===== config.mk =====
export PLATFORM = ihp-sg13g2
export DESIGN_NAME = fetch_queue_flat
export DESIGN_NICKNAME = d
export VERILOG_FILES = /design/src/rtl/fetch_pkg.sv /design/src/rtl/fetch_queue_if.sv /design/src/rtl/fq_sat_counter.sv /design/src/rtl/fetch_queue.sv /design/src/flat_wrapper.sv
export SDC_FILE = /design/constraint.sdc
export NUM_CORES = 1
export LEC_CHECK = 0
export BUFFER_PORTS_ARGS = -buffer_cell sg13g2_buf_2
export CAP_MARGIN = 40
export CORE_ASPECT_RATIO = 1.5
export CORE_UTILIZATION = 60
export DETAILED_ROUTE_END_ITERATION = 7
export PLACE_DENSITY = 0.83
export SLEW_MARGIN = 25
export SYNTH_ARGS = -nofsm -noshare
export SYNTH_HDL_FRONTEND = slang
export SYNTH_SLANG_ARGS = --single-unit

===== constraint.sdc =====
create_clock -name clk -period 1.9 [get_ports clk]
set_input_delay 0.38 -clock clk [delete_from_list [all_inputs] [get_ports clk]]
set_output_delay 0.38 -clock clk [all_outputs]
set_load 0.02 [all_outputs]

===== src/rtl/fetch_pkg.sv =====
// rtl/fetch_pkg.sv - shared fetch types and constants for imem, fetch queue and decode
package fetch_pkg;

    localparam int INS_W = 32;
    localparam int PC_W  = 32;

    localparam logic [PC_W-1:0] PC_STEP = 4;

    typedef struct packed {
        logic [INS_W-1:0] ins;
        logic [PC_W-1:0]  pc;
    } fetch_entry_t;

endpackage


===== src/rtl/fetch_queue_if.sv =====
// rtl/fetch_queue_if.sv - fetch-side push bus and decode-side pop bus of the fetch queue
interface fetch_queue_if #(
    parameter int DEPTH = 8,
    parameter int INS_W = 32,
    parameter int PC_W  = 32
);
    localparam int OCC_W = $clog2(DEPTH) + 1;

    logic             flush;
    logic [1:0]       in_count;
    logic [INS_W-1:0] in_ins0;
    logic [INS_W-1:0] in_ins1;
    logic [PC_W-1:0]  in_pc;
    logic             in_ready;
    logic [1:0]       out_count;
    logic [INS_W-1:0] out_ins0;
    logic [PC_W-1:0]  out_pc0;
    logic [INS_W-1:0] out_ins1;
    logic [PC_W-1:0]  out_pc1;
    logic [1:0]       pop_count;
    logic [OCC_W-1:0] occupancy;

    modport master (
        output flush, in_count, in_ins0, in_ins1, in_pc, pop_count,
        input  in_ready, out_count, out_ins0, out_pc0, out_ins1, out_pc1, occupancy
    );

    modport slave (
        input  flush, in_count, in_ins0, in_ins1, in_pc, pop_count,
        output in_ready, out_count, out_ins0, out_pc0, out_ins1, out_pc1, occupancy
    );

endinterface


===== src/rtl/fq_sat_counter.sv =====
// rtl/fq_sat_counter.sv - 32-bit saturating event counter
module fq_sat_counter (
    input  logic        clk,
    input  logic        rst_n,
    input  logic        inc,
    output logic [31:0] count
);

    always_ff @(posedge clk or negedge rst_n) begin
        if (!rst_n) begin
            count <= '0;
        end else if (inc && (count != '1)) begin
            count <= count + 32'd1;
        end
    end

endmodule


===== src/rtl/fetch_queue.sv =====
// rtl/fetch_queue.sv - dual-entry fetch queue; FETCH_QUEUE_STATS_EN adds stall/empty counters
module fetch_queue #(
    parameter int DEPTH = 8,
    parameter int INS_W = fetch_pkg::INS_W,
    parameter int PC_W  = fetch_pkg::PC_W
) (
    input  logic        clk,
    input  logic        rst_n,
`ifdef FETCH_QUEUE_STATS_EN
    output logic [31:0] stall_cycles,
    output logic [31:0] empty_cycles,
`endif
    fetch_queue_if.slave fq
);

    localparam int PTR_W = $clog2(DEPTH);
    localparam int OCC_W = $clog2(DEPTH) + 1;

    typedef struct packed {
        logic [INS_W-1:0] ins;
        logic [PC_W-1:0]  pc;
    } entry_t;

    entry_t           mem [DEPTH];
    logic [PTR_W-1:0] head;
    logic [PTR_W-1:0] tail;
    logic [PTR_W-1:0] head1;
    logic [PTR_W-1:0] tail1;
    logic [OCC_W-1:0] occ;
    logic             in_ready;
    logic [1:0]       in_n;
    logic [1:0]       push_n;
    logic [1:0]       out_n;
    logic [1:0]       pop_req;
    logic [1:0]       pop_n;

    assign head1 = head + PTR_W'(1);
    assign tail1 = tail + PTR_W'(1);

    // Ready looks only at registered occupancy, so pushes are all-or-nothing.
    assign in_ready = (occ <= OCC_W'(DEPTH - 2));
    assign in_n     = (fq.in_count == 2'd3) ? 2'd2 : fq.in_count;
    assign push_n   = in_ready ? in_n : 2'd0;
    assign out_n    = (occ >= OCC_W'(2)) ? 2'd2 : occ[1:0];
    assign pop_req  = (fq.pop_count == 2'd3) ? 2'd2 : fq.pop_count;
    assign pop_n    = (pop_req < out_n) ? pop_req : out_n;

    always_ff @(posedge clk or negedge rst_n) begin
        if (!rst_n) begin
            head <= '0;
            tail <= '0;
            occ  <= '0;
        end else if (fq.flush) begin
            head <= '0;
            tail <= '0;
            occ  <= '0;
        end else begin
            head <= head + PTR_W'(pop_n);
            tail <= tail + PTR_W'(push_n);
            occ  <= occ + OCC_W'(push_n) - OCC_W'(pop_n);
        end
    end

    always_ff @(posedge clk) begin
        if (rst_n && !fq.flush && (push_n != 2'd0)) begin
            mem[tail] <= '{ins: fq.in_ins0, pc: fq.in_pc};
            if (push_n == 2'd2) begin
                mem[tail1] <= '{ins: fq.in_ins1, pc: fq.in_pc + PC_W'(fetch_pkg::PC_STEP)};
            end
        end
    end

    assign fq.in_ready  = in_ready;
    assign fq.out_count = out_n;
    assign fq.occupancy = occ;
    assign fq.out_ins0  = (out_n != 2'd0) ? mem[head].ins  : '0;
    assign fq.out_pc0   = (out_n != 2'd0) ? mem[head].pc   : '0;
    assign fq.out_ins1  = (out_n == 2'd2) ? mem[head1].ins : '0;
    assign fq.out_pc1   = (out_n == 2'd2) ? mem[head1].pc  : '0;

`ifdef FETCH_QUEUE_STATS_EN
    logic stall_inc;
    logic empty_inc;

    assign stall_inc = (fq.in_count != 2'd0) && !in_ready && !fq.flush;
    assign empty_inc = (occ == '0);

    fq_sat_counter u_stall_cnt (
        .clk   (clk),
        .rst_n (rst_n),
        .inc   (stall_inc),
        .count (stall_cycles)
    );

    fq_sat_counter u_empty_cnt (
        .clk   (clk),
        .rst_n (rst_n),
        .inc   (empty_inc),
        .count (empty_cycles)
    );
`endif

endmodule


===== src/flat_wrapper.sv =====
// flat-port wrapper written by rule: the top's interface ports become plain ports
module fetch_queue_flat 
#(
    parameter int DEPTH = 8,
    parameter int INS_W = fetch_pkg::INS_W,
    parameter int PC_W  = fetch_pkg::PC_W
)
  (clk, rst_n, fq_flush, fq_in_count, fq_in_ins0, fq_in_ins1, fq_in_pc, fq_pop_count, fq_in_ready, fq_out_count, fq_out_ins0, fq_out_pc0, fq_out_ins1, fq_out_pc1, fq_occupancy);
  fetch_queue_if #(.DEPTH(DEPTH), .INS_W(INS_W), .PC_W(PC_W)) fq_i ();
  input  logic clk;
  input  logic rst_n;
  input wire logic [$bits(fq_i.flush)-1:0] fq_flush;
  input wire logic [$bits(fq_i.in_count)-1:0] fq_in_count;
  input wire logic [$bits(fq_i.in_ins0)-1:0] fq_in_ins0;
  input wire logic [$bits(fq_i.in_ins1)-1:0] fq_in_ins1;
  input wire logic [$bits(fq_i.in_pc)-1:0] fq_in_pc;
  input wire logic [$bits(fq_i.pop_count)-1:0] fq_pop_count;
  output wire logic [$bits(fq_i.in_ready)-1:0] fq_in_ready;
  output wire logic [$bits(fq_i.out_count)-1:0] fq_out_count;
  output wire logic [$bits(fq_i.out_ins0)-1:0] fq_out_ins0;
  output wire logic [$bits(fq_i.out_pc0)-1:0] fq_out_pc0;
  output wire logic [$bits(fq_i.out_ins1)-1:0] fq_out_ins1;
  output wire logic [$bits(fq_i.out_pc1)-1:0] fq_out_pc1;
  output wire logic [$bits(fq_i.occupancy)-1:0] fq_occupancy;
  assign fq_i.flush = fq_flush;
  assign fq_i.in_count = fq_in_count;
  assign fq_i.in_ins0 = fq_in_ins0;
  assign fq_i.in_ins1 = fq_in_ins1;
  assign fq_i.in_pc = fq_in_pc;
  assign fq_i.pop_count = fq_pop_count;
  assign fq_in_ready = fq_i.in_ready;
  assign fq_out_count = fq_i.out_count;
  assign fq_out_ins0 = fq_i.out_ins0;
  assign fq_out_pc0 = fq_i.out_pc0;
  assign fq_out_ins1 = fq_i.out_ins1;
  assign fq_out_pc1 = fq_i.out_pc1;
  assign fq_occupancy = fq_i.occupancy;
  fetch_queue #(.DEPTH(DEPTH), .INS_W(INS_W), .PC_W(PC_W)) u_core (.clk(clk), .rst_n(rst_n), .fq(fq_i));
endmodule

==> flow_summary.ini, run 1 <==
[status]
status = finished, violations left
violations = fanout limit, setup timing

[critical_path]
crit_arrival_ns = 1.67
timing.rr.start = u_core.fq.occupancy[0]$_DFF_PN0_
cp-end-kind = primary output
r2r_end = u_core.mem[2][5]$_DFFE_PP_
setup.worst_path.start = u_core.head[0]$_DFF_PN0_
required_ns = 1.52
worstSetupPathType = reg2out
cp-start-kind = register
worst_r2r_path_depth = 9
regToRegSetupSlack_ns = 0.08
crit_fanout = 6

[routing]
detail-route-antenna-nets = 0
vias_per_cell = 7.94
drtIter0Drc = 4924
wl_per_cell_um = 43.1
drcViolationCount = 0
drt-total-wl_um = 196000
first_pass_iters = 5
num_vias = 36200

[global_route]
antenna_found_initial = 0
grt_pass1_wl_um = 250000
grt_start_max_net_pins = 17
grt-ovfl-total = 0
grt.total_usage_pct = 17.7
grt_pass1_vias = 31000

[clock_tree]
h-tree-depth = 4
cts_made_buffers = 83
cts_tree = built
path_clk_slew_ns = 0.03
clkLatencyLatePin_ns = 0.34
clock_sinks = 522
clockBufferDepth = 3
cts_root_buf = buf_16
cts_hold_buf = 0

[worst_hold_path]
min-delay-start = fq_flush
worstHoldPathType = in2reg
hold_depth = 2
holdPathEnd = u_core.tail[1]$_DFF_PN0_

[finish]
stdcell_count = 4559
antennaDiodeCount = 0
nNetsFinal = 4649
drive_above_1_share_pct = 19.4
area_growth_pct = 28.9
finish.utilization_pct = 78.4

[timing]
rsz0062_at_grt = true
skew_ns = 0.0111
fin_ws_ns = -0.146
period_share_pct = 108
maxSlewHeadroom_pct = 79.5
drv_fanout = 1
setup_viol = 24
worst_pin_slew_ns = 0.514
finalMaxSlewViolations = 0
fin_crit_ns = 2.05
hold-worst-slack_ns = 0.228
fmax_mhz = 489
hold_viol_final = 0

[power_and_ir_drop]
power.total_mw = 53.4
power.share.combinational_pct = 34.8
swShare_pct = 28.3
power.density_nw_per_um2 = 695
clkPwrFrac_pct = 21.1
power.leakage_nw = 2140
p_sw_mw = 15.1
p_int_mw = 38.3
ir_drop_mv = 16.5
power_frac_seq_pct = 44.1

[die]
dieArea_um2 = 123000
die_y_um = 421
pin_count = 238
fp.coreArea_um2 = 98000
taps = 0
row_count = 101
start_util_pct = 60.8
die_w_um = 292

[placement]
dp_worst_setup_slack_ns = 0.00329
place.gp.congestion = 0.567
dp.cells = 4373
hpwl_um = 125000
io_buffers = 237

[synthesis]
synthCells = 3522
synthFlopType = dfrbpq_1
synth_cell_types = 33
synth_area_um2 = 59600
ys_ff_latch = 522
avgSynthCellArea_um2 = 16.9
synth_warnings = 1
synth-seq-area-share_pct = 42.9

[run]
maxCapViolCount = 0
[kinds of logic after synthesis]
| group | count (synthesis) | synth area share, % |
|---|---|---|
| AOI/OAI and AO/OA | 1154 | 19.9 |
| buffers and inverters | 813 | 10.3 |
| and+or+nand+nor | 722 | 9.71 |
| DFF | 522 | 42.9 |
| muxes | 291 | 16.7 |
| xor gates and xnor gates | 19 | 0.462 |
| other | 1 | 0.0122 |
[worst max-delay path, cell delays in order, from the launching register on]
cell	delay, ns
dfrbpq_2	0.22
buf_16	0.10
buf_16	0.07
mux2_1	0.17
a22oi_1	0.17
nand2b_1	0.13
a221oi_1	0.30
buf_2	0.18
[worst max path at each step]
stage / endpoint / slack (ns) / cells past startpoint
6_report: fq_out_ins1[23] / -0.15 / 7
5_1_grt: fq_out_pc1[0] / -0.27 / 9
4_1_cts: fq_out_ins1[9] / -0.06 / 8
3_5_place_dp: fq_out_pc1[10] / 0.003 / 8
3_3_place_gp: u_core.mem[3][33]$_DFFE_PP_ / 0.009 / 9
2_1_floorplan: u_core.mem[2][31]$_DFFE_PP_ / 0.28 / 10
[through the flow]
stage / TNS [ns] / area (um2)
floorplan: 0 / 63400
global placement: 0 / 67000
detailed placement: 0 / 67000
CTS: -0.347 / 72700
global route: -10.81 / 76900
finish: -1.14 / 76900
[state kept, by name, indices dropped and copies added, names as in the netlist]
name,flops
u_core.tail,3
u_core.fq.occupancy,4
u_core.head,3
u_core.mem,512
[per-layer routing]
layer	global-route usage (%)	wire [um]	up-vias
Metal1	-	-	14900
Metal2	44.1	84200	17000
Metal3	25.2	75100	4171
Metal4	3.36	35500	177
Metal5	0.253	1530	-
[layout by cell type (no fill, tap or decap), types with 6 or more instances in the layout]
cell      synthesis  routed
o21ai_1         460     460
nor3_1           10      10
nor2_1          185     174
nor4_1           10      10
buf_4            49      49
mux2_1           57      57
nor2_2            2      13
xnor2_1          15      15
nand2_2           0      73
a22oi_1         348     348
mux4_1          234     234
buf_1           230     304
dfrbpq_1        522     518
nand4_1           6       6
nand2b_1        104     104
inv_1           331     328
nand3_1          31      31
buf_16            0     155
nand2_1         312     239
tiehi             1     512
buf_8             9     183
buf_2           193     316
a21oi_1         198     119
and2_1           38      37
a21oi_2           0      79
a221oi_1        143     143
[power by group through the flow]
stage	logic (mW)	registers, mW	clock network, mW
after floorplan	10.3	22.3	0
after global placement	13.5	23.0	0
after detailed placement	13.9	23.2	0
after CTS	14.8	23.2	11.1
after global routing	19.5	23.8	11.5
final	18.6	23.6	11.3
[synth_stat cells, types with 5 or more instances]
cell type,instances,area share [%]
dfrbpq_1,522,43
nor2_1,185,2.3
nor3_1,10,0.15
and2_1,38,0.58
nand2_1,312,3.8
buf_8,9,0.36
mux2_1,57,1.7
buf_1,230,2.8
buf_4,49,1.2
nand2b_1,104,1.6
and4_1,5,0.12
o21ai_1,460,7.0
a22oi_1,348,6.3
a21o_1,5,0.11
xnor2_1,15,0.37
nand3_1,31,0.47
inv_1,331,3.0
a21oi_1,198,3.0
mux4_1,234,15
buf_2,193,2.9
a221oi_1,143,3.5
nor4_1,10,0.18
or2_1,5,0.076
nand4_1,6,0.11
[layout make-up]
class,instances,area [um2]
clock buffer,98,4450
fill,3248,21100
inverter,332,1830
timing repair buffer,909,12700
multi-input combinational,2186,28700
sequential,522,25600
tie,512,3720
[timing repair]
action / in CTS / in global routing
resized for setup: 220 / 418
pin swaps: 20 / 111
setup buffers: 14 / 78
endpoints found under the setup margin: 128 / 147
cloned: 0 / 0
No activity file was read; power rests on OpenSTA's default activity.
==> inputs of run 2 (changes only) <==
--- a/config.mk
+++ b/config.mk
@@ -8,9 +8,9 @@
 export BUFFER_PORTS_ARGS = -buffer_cell sg13g2_buf_2
 export CAP_MARGIN = 40
 export CORE_ASPECT_RATIO = 1.5
-export CORE_UTILIZATION = 60
+export CORE_UTILIZATION = 55
 export DETAILED_ROUTE_END_ITERATION = 7
-export PLACE_DENSITY = 0.83
+export PLACE_DENSITY = 0.8
 export SLEW_MARGIN = 25
 export SYNTH_ARGS = -nofsm -noshare
 export SYNTH_HDL_FRONTEND = slang
==> constraint.sdc (replaced) <==
create_clock -name clk -period 1.75 [get_ports clk]
set_input_delay 0.35 -clock clk [delete_from_list [all_inputs] [get_ports clk]]
set_output_delay 0.35 -clock clk [all_outputs]
set_load 0.02 [all_outputs]
==> run 2 against run 1 <==
Compared with the run above:
- clock skew increased by 0.0012 ns
- design area grew 1.7%
- largest power group unchanged
- die area increased by 8.2%
- non-clock buffer count grew 31
- global-route usage is 0.87 points lower
- the flow still finishes with violations (fanout limit, setup timing)
- routed wire length increased by 0.40%
- flip-flop and latch count unchanged
- clock power rose by 8%
- highest routed layer unchanged
- worst hold slack lost 0.015 ns
- cell count grew 0.68%
- register-to-register slack got worse by 0.03 ns
- critical endpoint is now fq_out_ins1[28]
- power rose by 10%
==> flow_summary.ini, run 2 (synthesis gave the netlist of run 1 again) <==
[status]
status = finished, violations left
violations = fanout limit, setup timing

[timing]
maxSlewHeadroom_pct = 82.5
rsz0062_at_grt = true
worst_pin_slew_ns = 0.439
setup_tns_ns = -7.44
drv_fanout = 1
fmax_mhz = 515
hold_viol_final = 0
fin_ws_ns = -0.193
hold-worst-slack_ns = 0.213
setup_viol = 102
period_share_pct = 111
finalMaxSlewViolations = 0
fin_crit_ns = 1.94
skew_ns = 0.0123

[global_route]
grt_pass1_wl_um = 257000
grt.total_usage_pct = 16.8
grt_pass1_vias = 31600
grt-ovfl-total = 0
grt_start_max_net_pins = 17
antenna_found_initial = 0

[critical_path]
cp-start-kind = register
worstSetupPathType = reg2out
crit_arrival_ns = 1.59
crit_fanout = 7
cp-end-kind = primary output
crit_family = buffers and inverters
critPathBufInv = 4
critPathMaxStageDelay_ns = 0.27
slowest_stage = a221oi_1
path_cells = buf_1 -> buf_1 -> buf_1 -> nand2b_1 -> a221oi_1 -> buf_2
critPathMostFrequentCell = buf_1
required_ns = 1.40

[clock_tree]
clockBufferDepth = 3
h-tree-depth = 4
cts_hold_buf = 0
clkLatencyLatePin_ns = 0.34
cts_tree = built
path_clk_slew_ns = 0.03
clock_sinks = 522
cts_made_buffers = 83
cts_root_buf = buf_16

[finish]
final_common_cell = dfrbpq_1
antennaDiodeCount = 0
final_cell_area_um2 = 78200
multi_input_area_um2 = 28900
finish.utilization_pct = 72.7
final_cell_mix = 517 x dfrbpq_1, 512 x tiehi, 460 x o21ai_1
largest-register = u_core.mem
fill_cells = 4057
nNetsFinal = 4680
seq_area_um2 = 25600
largest_reg_flops = 512
area_growth_pct = 31.1
drive_above_1_share_pct = 22.3
stdcell_count = 4590

[routing]
drcViolationCount = 0
vias_per_cell = 7.81
wl_per_cell_um = 42.9
first_pass_iters = 6
detail-route-antenna-nets = 0
drtIter0Drc = 4867
drt-total-wl_um = 197000
num_vias = 35900

[power_and_ir_drop]
ir_drop_mv = 21.3
p_sw_mw = 16.5
power_frac_seq_pct = 43.5
power.share.combinational_pct = 35.7
power.total_mw = 58.8
clkPwrFrac_pct = 20.8
power.density_nw_per_um2 = 752
swShare_pct = 28.1
p_int_mw = 42.3
power.leakage_nw = 2650

[placement]
dp.cells = 4425
hpwl_um = 128000
io_buffers = 237
place.gp.congestion = 0.547
place_area_um2 = 67500
dp_worst_setup_slack_ns = -0.0810

[die]
taps = 0
row_count = 106
die_y_um = 438
die_w_um = 304
pin_count = 238
dieArea_um2 = 133000
fp.coreArea_um2 = 108000
start_util_pct = 55.5

[worst_hold_path]
worstHoldPathType = in2async

[run]
maxCapViolCount = 0
run 2: cell types whose count changed in the layout (fill, tap and decap cells not counted), moves of 25 or more:
cell and delta:
a21oi_1 -32, buf_4 +25, a21oi_2 +32, buf_8 +57, buf_1 -55
run 2: what timing repair did:
action	4_1_cts	5_1_grt
pin swaps	30	116
setup endpoints to repair	128	539
gates resized for setup	404	344
setup buffers	23	45
run 2: cell type report:
type / instances / area share (%)
clock buffers: 98 / 5.68
multi-input cells: 2186 / 36.9
flip-flops and latches: 522 / 32.7
inverters: 332 / 2.33
repair buffers: 940 / 17.6
tie cells: 512 / 4.75
run 2: worst paths after layout:
| check | endpoint | slack [ns] | start | cells past startpoint |
|---|---|---|---|---|
| worst max-delay path | fq_out_ins1[28] | -0.19 | u_core.head[2]$_DFF_PN0_ | 6 |
| max in group asynchronous | u_core.head[2]$_DFF_PN0_ | 1.17 | rst_n | 2 |
| worst max register to register | u_core.mem[4][47]$_DFFE_PP_ | 0.05 | u_core.fq.occupancy[2]$_DFF_PN0_ | 10 |
| min in group clk | u_core.mem[2][30]$_DFFE_PP_ | 0.24 | fq_in_pc[30] | 3 |
| worst min-delay path | u_core.tail[1]$_DFF_PN0_ | 0.21 | rst_n | 1 |
| worst min register to register | u_core.mem[4][33]$_DFFE_PP_ | 0.31 | u_core.mem[4][33]$_DFFE_PP_ | 2 |
run 2: power groups by stage:
stage	Clock (mW)	Sequential, mW	Combinational, mW
after CTS	12.0	25.2	17.7
after floorplan	0	24.2	11.1
after detailed placement	0	25.2	15.1
final	12.2	25.6	21.0
after global placement	0	25.0	14.8
after global routing	12.6	25.8	21.9
run 2: per-layer routing:
layer | track usage [%] | wire, um | part of all wire [%]
Metal5 | 0.0307 | 1120 | 0.57
Metal4 | 3.57 | 34700 | 18
Metal3 | 24.1 | 77200 | 39
Metal2 | 41.9 | 84100 | 43
==> inputs of run 3 (changes only) <==
--- a/config.mk
+++ b/config.mk
@@ -5,7 +5,7 @@
 export SDC_FILE = /design/constraint.sdc
 export NUM_CORES = 1
 export LEC_CHECK = 0
-export BUFFER_PORTS_ARGS = -buffer_cell sg13g2_buf_2
+export BUFFER_PORTS_ARGS = -buffer_cell sg13g2_buf_4
 export CAP_MARGIN = 40
 export CORE_ASPECT_RATIO = 1.5
 export CORE_UTILIZATION = 55
==> run 3 against run 2 <==
Compared with the run above:
- the run still ends with fanout limit, setup timing unresolved
- register-to-register slack worse by 0.06 ns
- clock power about the same
- critical path depth up 2
- die area stayed put
- critical endpoint is now fq_out_ins1[23]
- largest cell class unchanged
==> flow_summary.ini, run 3 (synthesis gave the netlist of run 1 again) <==
[finish]
largest_reg_flops = 512
drive_above_1_share_pct = 22.2
antennaDiodeCount = 0
final_cell_area_um2 = 79700
fill_cells = 3936
finish.utilization_pct = 74.1
final_common_cell = dfrbpq_1
largest-register = u_core.mem
area_growth_pct = 33.6
final_cell_mix = 517 x dfrbpq_1, 512 x tiehi, 460 x o21ai_1
stdcell_count = 4601
nNetsFinal = 4691

[worst_hold_path]
worstHoldPathType = in2reg

[global_route]
antenna_found_initial = 0
grt_start_max_net_pins = 17
grt_pass1_vias = 31700
grt-ovfl-total = 0
grt.total_usage_pct = 17.4
grt_pass1_wl_um = 263000

[timing]
worst_pin_slew_ns = 0.437
rsz0062_at_grt = true
finalMaxSlewViolations = 0
drv_fanout = 1
fmax_mhz = 508
hold-worst-slack_ns = 0.171
skew_ns = 0.0110
setup_viol = 123
fin_ws_ns = -0.220
fin_crit_ns = 1.97
maxSlewHeadroom_pct = 82.6
period_share_pct = 113
hold_viol_final = 0

[routing]
vias_per_cell = 7.72
drcViolationCount = 0
detail-route-antenna-nets = 0
first_pass_iters = 5
drt-total-wl_um = 195000
wl_per_cell_um = 42.4
num_vias = 35500
drtIter0Drc = 4550

[power_and_ir_drop]
ir_drop_mv = 14.7
power.total_mw = 59.4
power.leakage_nw = 2610
power.density_nw_per_um2 = 745

[critical_path]
regToRegSetupSlack_ns = -0.01
crit_arrival_ns = 1.62
worstSetupPathType = reg2out
r2r_end = u_core.mem[0][2]$_DFFE_PP_
required_ns = 1.40
worst_r2r_path_depth = 9
timing.rr.start = u_core.fq.occupancy[2]$_DFF_PN0_
cp-start-kind = register
cp-end-kind = primary output
crit_fanout = 6
cp-endpoint = fq_out_ins1[23]
setup.worst_path.start = u_core.head[0]$_DFF_PN0_

[clock_tree]
clock_sinks = 522
cts_hold_buf = 0
cts_tree = built
cts_root_buf = buf_16
h-tree-depth = 4
path_clk_slew_ns = 0.03
clockBufferDepth = 3
cts_made_buffers = 83
clkLatencyLatePin_ns = 0.33

[placement]
place.gp.congestion = 0.548
place_area_um2 = 69200
hpwl_um = 128000
io_buffers = 237
dp.cells = 4436

[die]
taps = 0
fp.coreArea_um2 = 108000
start_util_pct = 55.5
die_y_um = 438
dieArea_um2 = 133000
pin_count = 238
die_w_um = 304
row_count = 106

[status]
status = finished, violations left
violations = fanout limit, setup timing

[run]
maxCapViolCount = 0
## run 3: changes by cell type in the layout (fill, tap and decap cells not counted), sizes merged
cell | previous run | this run
buf | 1038 | 1049
## run 3: per-stage QoR
| stage | setup TNS (ns) | setup WS, ns |
|---|---|---|
| 3_3_place_gp | -6.60 | -0.116 |
| 2_1_floorplan | 0 | 0.165 |
| 5_1_grt | -31.76 | -0.378 |
| 3_5_place_dp | -8.61 | -0.147 |
| 4_1_cts | -10.76 | -0.172 |
| 6_report | -11.33 | -0.220 |
## run 3: per-layer routing
metal | routed length (um) | share of wire, % | GRT usage, %
Metal5 | 1270 | 0.65 | 0.00512
Metal4 | 33200 | 17 | 4.14
Metal3 | 74900 | 38 | 24.2
Metal2 | 85600 | 44 | 43.9
## run 3: cell type report
type / instances / area, um2 / share of cell area (%)
flip-flops and latches: 522 / 25600 / 32.1
repair buffers: 951 / 15200 / 19.1
multi-input cells: 2186 / 28900 / 36.3
tie cells: 512 / 3720 / 4.66
clock buffers: 98 / 4450 / 5.58
inverters: 332 / 1820 / 2.28
## run 3: what timing repair did
| item | CTS | global route |
|---|---|---|
| setup endpoints to repair | 128 | 484 |
| hold endpoints to repair | 0 | 0 |
| pin swaps | 78 | 85 |
| resized for setup | 477 | 268 |
| setup buffers | 42 | 39 |
## run 3: power by group
part | switching, mW | internal (mW)
Combinational | 9.43 | 12.2
Clock | 4.11 | 8.12
Sequential | 2.90 | 22.6
Total | 16.4 | 42.9
## run 3: how the worst min path moves through the flow
stage,startpoint,to,slack (ns),cells past startpoint
floorplan,u_core.mem[2][3]$_DFFE_PP_,u_core.mem[2][3]$_DFFE_PP_,0.29,2
global placement,u_core.mem[1][56]$_DFFE_PP_,u_core.mem[1][56]$_DFFE_PP_,0.30,2
detailed placement,u_core.mem[1][57]$_DFFE_PP_,u_core.mem[1][57]$_DFFE_PP_,0.30,2
CTS,fq_flush,u_core.tail[1]$_DFF_PN0_,0.13,2
global route,fq_flush,u_core.tail[1]$_DFF_PN0_,0.06,2
finish,fq_flush,u_core.tail[1]$_DFF_PN0_,0.17,2
## run 3: worst max-delay path, cell delays in order (launching register included)
cell and delay (ns):
dfrbpq_2 0.23, buf_16 0.11, buf_16 0.08, buf_16 0.07
mux2_1 0.16, a22oi_1 0.09, nand2b_1 0.09, a221oi_1 0.23
buf_4 0.19
